$ cat src/rtl/shake256_padder.sv
// SHAKE256 message padder: packs 64-bit message words into 1088-bit rate blocks
// and applies the 0x1F ... 0x80 domain/pad10*1 padding on the final block.
module shake256_padder (
  input  logic          clock,
  input  logic          reset,
  input  logic          in_valid,
  output logic          in_ready,
  input  logic [63:0]   in_data,
  input  logic          in_last,
  input  logic [3:0]    in_bytes,
  output logic          out_valid,
  input  logic          out_ready,
  output logic [1087:0] out_block,
  output logic [10:0]   out_length,
  output logic          out_final
);

  typedef enum logic [1:0] {FILL, EMIT, PADONLY} state_t;

  localparam logic [1087:0] PAD_ONLY_BLOCK = {8'h80, 1072'b0, 8'h1F};

  state_t          r_state;
  state_t          w_state_next;
  logic [1087:0]   r_buf;
  logic [4:0]      r_word_cnt;
  logic            r_pend;
  logic [10:0]     r_len;
  logic            r_final;

  logic            w_accept;
  logic            w_full;
  logic [3:0]      w_cnt_bytes;
  logic [63:0]     w_word;
  logic [7:0]      w_n;
  logic            w_pad_now;
  logic            w_close;
  logic [1087:0]   w_buf_wr;

  function automatic logic [63:0] mask_word(input logic [63:0] d, input logic [3:0] nb);
    mask_word = '0;
    for (int j = 0; j < 8; j++)
      if (4'(j) < nb) mask_word[8*j +: 8] = d[8*j +: 8];
  endfunction

  // Byte n is always zero here because unused bytes are written as zero.
  function automatic logic [1087:0] pad_block(input logic [1087:0] b, input logic [7:0] n);
    pad_block = b;
    for (int k = 0; k < 136; k++)
      if (8'(k) == n) pad_block[8*k +: 8] = 8'h1F;
    pad_block[1087:1080] = pad_block[1087:1080] | 8'h80;
  endfunction

  assign w_accept    = in_valid && in_ready;
  assign w_full      = (r_word_cnt == 5'd16);
  assign w_cnt_bytes = !in_last ? 4'd8 : ((in_bytes > 4'd8) ? 4'd8 : in_bytes);
  assign w_word      = mask_word(in_data, w_cnt_bytes);
  assign w_n         = {r_word_cnt, 3'b000} + {4'b0000, w_cnt_bytes};
  assign w_pad_now   = in_last && (w_n < 8'd136);
  assign w_close     = w_accept && (in_last || w_full);

  always_comb begin
    w_buf_wr = r_buf;
    w_buf_wr[{r_word_cnt, 6'b000000} +: 64] = w_word;
  end

  always_ff @(posedge clock or negedge reset) begin
    if (!reset) r_state <= FILL;
    else        r_state <= w_state_next;
  end

  always_comb begin
    w_state_next = r_state;
    case (r_state)
      FILL:    if (w_close)   w_state_next = EMIT;
      EMIT:    if (out_ready) w_state_next = r_pend ? PADONLY : FILL;
      PADONLY: if (out_ready) w_state_next = FILL;
      default:                w_state_next = FILL;
    endcase
  end

  always_comb begin
    in_ready  = (r_state == FILL);
    out_valid = (r_state == EMIT) || (r_state == PADONLY);
  end

  // Word counter restarts on the closing word so FILL re-entry needs no extra clear.
  always_ff @(posedge clock or negedge reset) begin
    if (!reset) begin
      r_buf      <= '0;
      r_word_cnt <= '0;
      r_pend     <= 1'b0;
      r_len      <= '0;
      r_final    <= 1'b0;
    end else begin
      case (r_state)
        FILL: begin
          if (w_accept) begin
            r_buf <= w_pad_now ? pad_block(w_buf_wr, w_n) : w_buf_wr;
            if (w_close) begin
              r_word_cnt <= '0;
              r_len      <= w_pad_now ? {w_n, 3'b000} : 11'd1088;
              r_final    <= w_pad_now;
              r_pend     <= in_last && !w_pad_now;
            end else begin
              r_word_cnt <= r_word_cnt + 5'd1;
            end
          end
        end
        EMIT: begin
          if (out_ready) begin
            r_buf   <= r_pend ? PAD_ONLY_BLOCK : '0;
            r_len   <= '0;
            r_final <= r_pend;
          end
        end
        PADONLY: begin
          if (out_ready) begin
            r_buf   <= '0;
            r_pend  <= 1'b0;
            r_final <= 1'b0;
          end
        end
        default: begin
          r_buf <= '0;
        end
      endcase
    end
  end

  assign out_block  = r_buf;
  assign out_length = r_len;
  assign out_final  = r_final;

endmodule

$ cat config.mk
export PLATFORM = ihp-sg13g2
export DESIGN_NAME = shake256_padder
export DESIGN_NICKNAME = d
export VERILOG_FILES = /design/src/rtl/shake256_padder.sv
export SDC_FILE = /design/constraint.sdc
export NUM_CORES = 2
export LEC_CHECK = 0
export BUFFER_PORTS_ARGS = -buffer_cell sg13g2_buf_2
export CORE_AREA = 25 25 452 455
export DETAILED_ROUTE_END_ITERATION = 16
export DIE_AREA = 0 0 477 480
export GPL_ROUTABILITY_DRIVEN = 0
export PLACE_DENSITY = 0.76
export SYNTH_ARGS = -nofsm -noshare
export SYNTH_HDL_FRONTEND = slang
export SYNTH_SLANG_ARGS = --single-unit
$ cat constraint.sdc
create_clock -name clock -period 2.48 [get_ports clock]
set_input_delay 0.496 -clock clock [delete_from_list [all_inputs] [get_ports clock]]
set_output_delay 0.496 -clock clock [all_outputs]
set_load 0.01 [all_outputs]
Word level (Yosys, flattened, before mapping)

Cells that the tools add are included.

Register bits after elaboration: 1108
Input port bits: 73
Output and inout port bits: 1102
Logic and storage cells: 353

Add/sub/neg operators: 3
Order comparisons: 10
Equality and inequality tests: 142
Shift operators: 2
Muxes and demuxes: 172
Reduce and logical (&&, ||, !) cells: 18

Operators by type and width:

| kind                         | number |
|---|---|
| $mux W1088                   | 5 |
| $pmux W1088 S3               | 1 |
| $mux W8                      | 143 |
| $bwmux W1088                 | 1 |
| $shift A64 B13 Y1088 const A | 1 |
| $shiftx A64 B13 Y1088        | 1 |
| $eq A7 B8 Y1 const A         | 64 |
| $eq A6 B8 Y1 const A         | 32 |
| $eq A5 B8 Y1 const A         | 16 |
| $eq A4 B8 Y1 const A         | 8 |
| $eq A8 B8 Y1 const A         | 8 |
| $mux W11                     | 4 |
| $eq A3 B8 Y1 const A         | 4 |
| $pmux W11 S2                 | 1 |
| $eq A2 B8 Y1 const A         | 2 |
| $lt A3 B4 Y1 const A         | 4 |
| $neg A11 Y13                 | 1 |
| $add A8 B4 Y8                | 1 |
| $eq A1 B8 Y1 const A         | 1 |
| $logic_not A8 Y1             | 1 |
| $lt A1 B4 Y1 const A         | 2 |
| $lt A2 B4 Y1 const A         | 2 |
| $lt A8 B8 Y1 const B         | 1 |
| $mux W2                      | 4 |
| other kinds (24)             | 39 |

Longest topological paths before layout

Depth in word-level cells: 11
Depth in mapped cells: 13
Depth with buffers taken out: 7

Worst setup path after synthesis

No wires, ideal clock.

Path kind: input to register
Start: input out_ready
End: register r_buf[336], in the netlist out_block[336]
Arrival: 1.530 ns
Required time: 2.359 ns
Slack: 0.829 ns
Stages: 13
Path through: buf_2 or2_1 buf_2 mux2_1 buf_4 buf_4 and2_1 buf_2 nor2_1 buf_4 buf_2 a22oi_1 nand2_1

Word-level cells in the longest chain between the ends: 2

Ends and longest elaborated chain:

| element                       | line | source |
|---|---|---|
| from (decl)                   | 12   | `input logic out_ready,` |
| $ne A2 B2 Y1 (no line)        | --   |  |
| $reduce_and A3 Y1 (no line) * | --   |  |
| to (signal assigned)          | 98   | `r_buf <= w_pad_now ? pad_block(w_buf_wr, w_n) : w_buf_wr;` |
| to (signal assigned)          | 111  | `r_buf <= r_pend ? PAD_ONLY_BLOCK : '0;` |
| to (decl)                     | 24   | `logic [1087:0] r_buf;` |

Every way passes the cells marked *; elsewhere a longest branch is shown, timed or not.
A chain may end at the register's enable or synchronous reset.

Final worst setup path

Start: register r_word_cnt[2]
End: register r_buf[415], in the netlist out_block[415]

Word-level cells in the longest chain between the ends: 7

Ends and longest elaborated chain:

| element                                                       | line | source |
|---|---|---|
| from (decl)                                                   | 25   | `logic [4:0] r_word_cnt;` |
| from (signal assigned)                                        | 105  | `r_word_cnt <= r_word_cnt + 5'd1;` |
| $neg A11 Y13                                                  | 63   | `w_buf_wr[{r_word_cnt, 6'b000000} +: 64] = w_word;` |
| $shiftx A64 B13 Y1088 or $shift A64 B13 Y1088 (tied branches) | 63   |  |
| $bwmux W1088                                                  | 63   |  |
| $mux W8                                                       | 49   | `if (8'(k) == n) pad_block[8*k +: 8] = 8'h1F;` |
| $mux W1088 *                                                  | 98   |  |
| $mux W1088 *                                                  | 97   | `if (w_accept) begin` |
| $pmux W1088 S3 *                                              | 95   | `case (r_state)` |

Every way passes the cells marked *; elsewhere a longest branch is shown, timed or not. The select of a mux whose other input is x is not followed.

==> flow_metrics.env <==
export IMPL_status="complete, but fails checks"
export IMPL_violations="fanout limit"
export IMPL_synthesis_area_um2=90600
export IMPL_dp_slack_ns=-0.000269
export IMPL_finalHoldViolations=0
export IMPL_dr_pass1_iters=5
export IMPL_power_density_nw_per_um2=444
export IMPL_antenna_cells=0
export IMPL_crit_type="reg -> reg"
export IMPL_grt_busiest_layer="Metal2"
export IMPL_final_nets=6982
export IMPL_start_kind="flip-flop"
export IMPL_yosys_area_top_type_share_pct=59.8
export IMPL_ctsResizeCount=0
export IMPL_drv_slew=0
export IMPL_grt_setup_unrepaired="false"
export IMPL_cts_path_max_buffers=4
export IMPL_vias_per_cell=7.08
export IMPL_worstHoldPathType="reg -> reg"
export IMPL_fin_crit_sh_pct=89.3
export IMPL_clk_latency_ns=0.46
export IMPL_rows=113
export IMPL_clock_fmax_mhz=452
export IMPL_cp_arrival_ns=2.49
export IMPL_portBuffers=1171
export IMPL_clock_sinks=1105
export IMPL_hold_ws_ns=0.279
export IMPL_synth_cell_types=38
export IMPL_grt_pass1_wl_mm=432
export IMPL_nFillCells=8954
export IMPL_yosysMostFrequentCell="nand2_1"
export IMPL_seq_area_frac_synth_pct=59.8
export IMPL_post_route_drc_count=0
export IMPL_netlist_instances=5234
export IMPL_end_kind="flip-flop"
export IMPL_layout_drive_gt1_share_pct=23.2
export IMPL_finalCoreUtilization_pct=61.6
export IMPL_critPathMaxFanout=8
export IMPL_fin_ws_ns=0.266
export IMPL_use_metal2_pct=39.1
export IMPL_fanout_violations=1
export IMPL_path_clk_slew_ns=0.03
export IMPL_synth_area_per_cell_um2=17.3
export IMPL_groute_usage_overall_pct=17.2
export IMPL_grt_pass1_vias=46267
export IMPL_area_growth_syn_to_layout_pct=23.7
export IMPL_postCtsSetupBuffers=0
export IMPL_fin_crit_ns=2.21
export IMPL_setup_violations=0
export IMPL_ctsHtreeMaxLevel=5
export IMPL_wirelength_mm=319
export IMPL_grt_metal3_usage_pct=28.1
export IMPL_antenna_found_initial=2
export IMPL_core_um2=182000
export IMPL_grt_overflow=0
export IMPL_final_antenna_net_count=0
export IMPL_slew_headroom_pct=76.2
export IMPL_grt_max_degree=17
export IMPL_cap_violations=0
export IMPL_synth_flop_cell="dfrbpq_1"
export IMPL_cts_tree="built"
export IMPL_use_metal4_pct=2.32
export IMPL_yosys_top_cells_count="nand2_1 (1355), dfrbpq_1 (1105), a21oi_1 (644), o21ai_1 (323), nand3_1 (303)"
export IMPL_ys_warn_count=1
export IMPL_crit_required_ns=2.76
export IMPL_hpwl_mm=259
export IMPL_synth_top_cells_by_area="dfrbpq_1 (60%), nand2_1 (11%), a21oi_1 (6.5%), o21ai_1 (3.2%), nand3_1 (3.0%)"
export IMPL_peakVddDrop_v=0.0146
export IMPL_worst_slew_pin_slew_ns=0.597
export IMPL_fp_dieArea_um2=229000
export IMPL_synth_top_cell_by_area="dfrbpq_1"
export IMPL_cts_root_buf="buf_16"
export IMPL_leakage_nw=5210
export IMPL_die_y_um=480
export IMPL_io_pins=1175
export IMPL_wl_per_cell_um=46.0
export IMPL_dr_total_vias=49001
export IMPL_synth_seq_cells=1105
export IMPL_ctsHoldBuffers=0
export IMPL_first_iter_violations=4521
export IMPL_cts_buffers=188
export IMPL_die_x_um=477
export IMPL_taps=0
export IMPL_clock_skew_ns=0.0608
export IMPL_start_util_pct=49.7
==> metrics by stage <==
step	power, mW	TNS [ns]	std cells	area, µm²
after floorplan	29.1	0	5236	90600
after global placement	32.3	0	6719	103000
after detailed placement	32.4	-0.000269	6719	103000
after CTS	49.6	0	6920	112000
after global routing	50.8	0	6920	112000
final	49.8	0	6920	112000
==> worst max-delay path: stages (launching register included) <==
cell and delay [ns]:
dfrbpq_1 0.23, buf_2 0.14, nor3_1 0.33, nand2_1 0.39, buf_1 0.24, buf_1 0.15, and3_1 0.32, buf_8 0.18
nand2_1 0.04, a21oi_1 0.06
==> worst paths after layout <==
path / from / to / slack [ns] / cells after the start
max: r_word_cnt[2]$_DFFE_PN0P_ / out_block[415]$_DFFE_PN0P_ / 0.27 / 9
min in group asynchronous: reset / out_block[184]$_DFFE_PN0P_ / 0.64 / 2
min reg2reg: out_block[263]$_DFFE_PN0P_ / out_block[263]$_DFFE_PN0P_ / 0.28 / 2
min: out_block[263]$_DFFE_PN0P_ / out_block[263]$_DFFE_PN0P_ / 0.28 / 2
max in group asynchronous: reset / out_block[877]$_DFFE_PN0P_ / 1.11 / 5
max reg2reg: r_word_cnt[2]$_DFFE_PN0P_ / out_block[415]$_DFFE_PN0P_ / 0.27 / 9
==> flip-flops by register name, summed over array words and instances, names as in the netlist <==
| signal | cells |
|---|---|
| out_block | 1088 |
| out_length | 8 |
| r_word_cnt | 5 |
| r_state | 2 |
| out_final | 1 |
| r_pend | 1 |
==> area by class of cell <==
class	instances	area [µm²]	share of cell area, %
multi-input cells	3411	30000	26.8
repair buffers	2096	18300	16.3
inverters	104	575	0.513
tie cells	3	21.8	0.0194
flip-flops and latches	1105	54100	48.3
clock buffers	200	9070	8.10
clock inverters	1	5.44	0.00486
==> routing by layer <==
layer | up-vias | wire (µm) | part of all wire (%)
Metal5 | - | 2780 | 0.87
Metal4 | 156 | 28400 | 8.9
Metal3 | 2992 | 145000 | 46
Metal2 | 24019 | 142000 | 45
Metal1 | 21834 | - | -
==> cell families (layout without fill, tap and decap cells) <==
logic type,count (synthesis),count (layout),share of synthesized area (%)
simple gates,2044,2044,18.2
compound gates,1357,1357,14.8
flops,1105,1105,59.8
buf+inv,717,2401,7.09
xor+xnor,7,7,0.112
mux,3,3,0.0601
other cells,1,3,0.00802
==> layout by cell type, fill, tap and decap left out <==
| cell | instances |
|---|---|
| a21o_1 | 93 |
| a21oi_1 | 644 |
| a21oi_2 | 2 |
| a221oi_1 | 47 |
| a22oi_1 | 248 |
| and2_1 | 66 |
| and3_1 | 31 |
| buf_1 | 772 |
| buf_16 | 200 |
| buf_2 | 1260 |
| buf_4 | 31 |
| buf_8 | 33 |
| dfrbpq_1 | 1105 |
| inv_1 | 102 |
| inv_2 | 2 |
| inv_4 | 1 |
| mux2_1 | 3 |
| nand2_1 | 1355 |
| nand2_2 | 25 |
| nand2b_1 | 27 |
| nand3_1 | 303 |
| nand3b_1 | 7 |
| nand4_1 | 16 |
| nor2_1 | 92 |
| nor2_2 | 13 |
| nor2b_1 | 21 |
| nor2b_2 | 1 |
| nor3_1 | 25 |
| nor3_2 | 36 |
| nor4_1 | 7 |
| nor4_2 | 1 |
| o21ai_1 | 323 |
| or2_1 | 12 |
| or3_1 | 3 |
| or4_1 | 3 |
| tielo | 3 |
| xnor2_1 | 5 |
| xor2_1 | 2 |
==> where the power goes <==
part / internal (mW) / total [mW] / switching (mW)
Clock: 11.7 / 17.4 / 5.71
Combinational: 1.79 / 5.85 / 4.05
Sequential: 25.9 / 26.5 / 0.602
No activity file was read; power rests on OpenSTA's default activity.
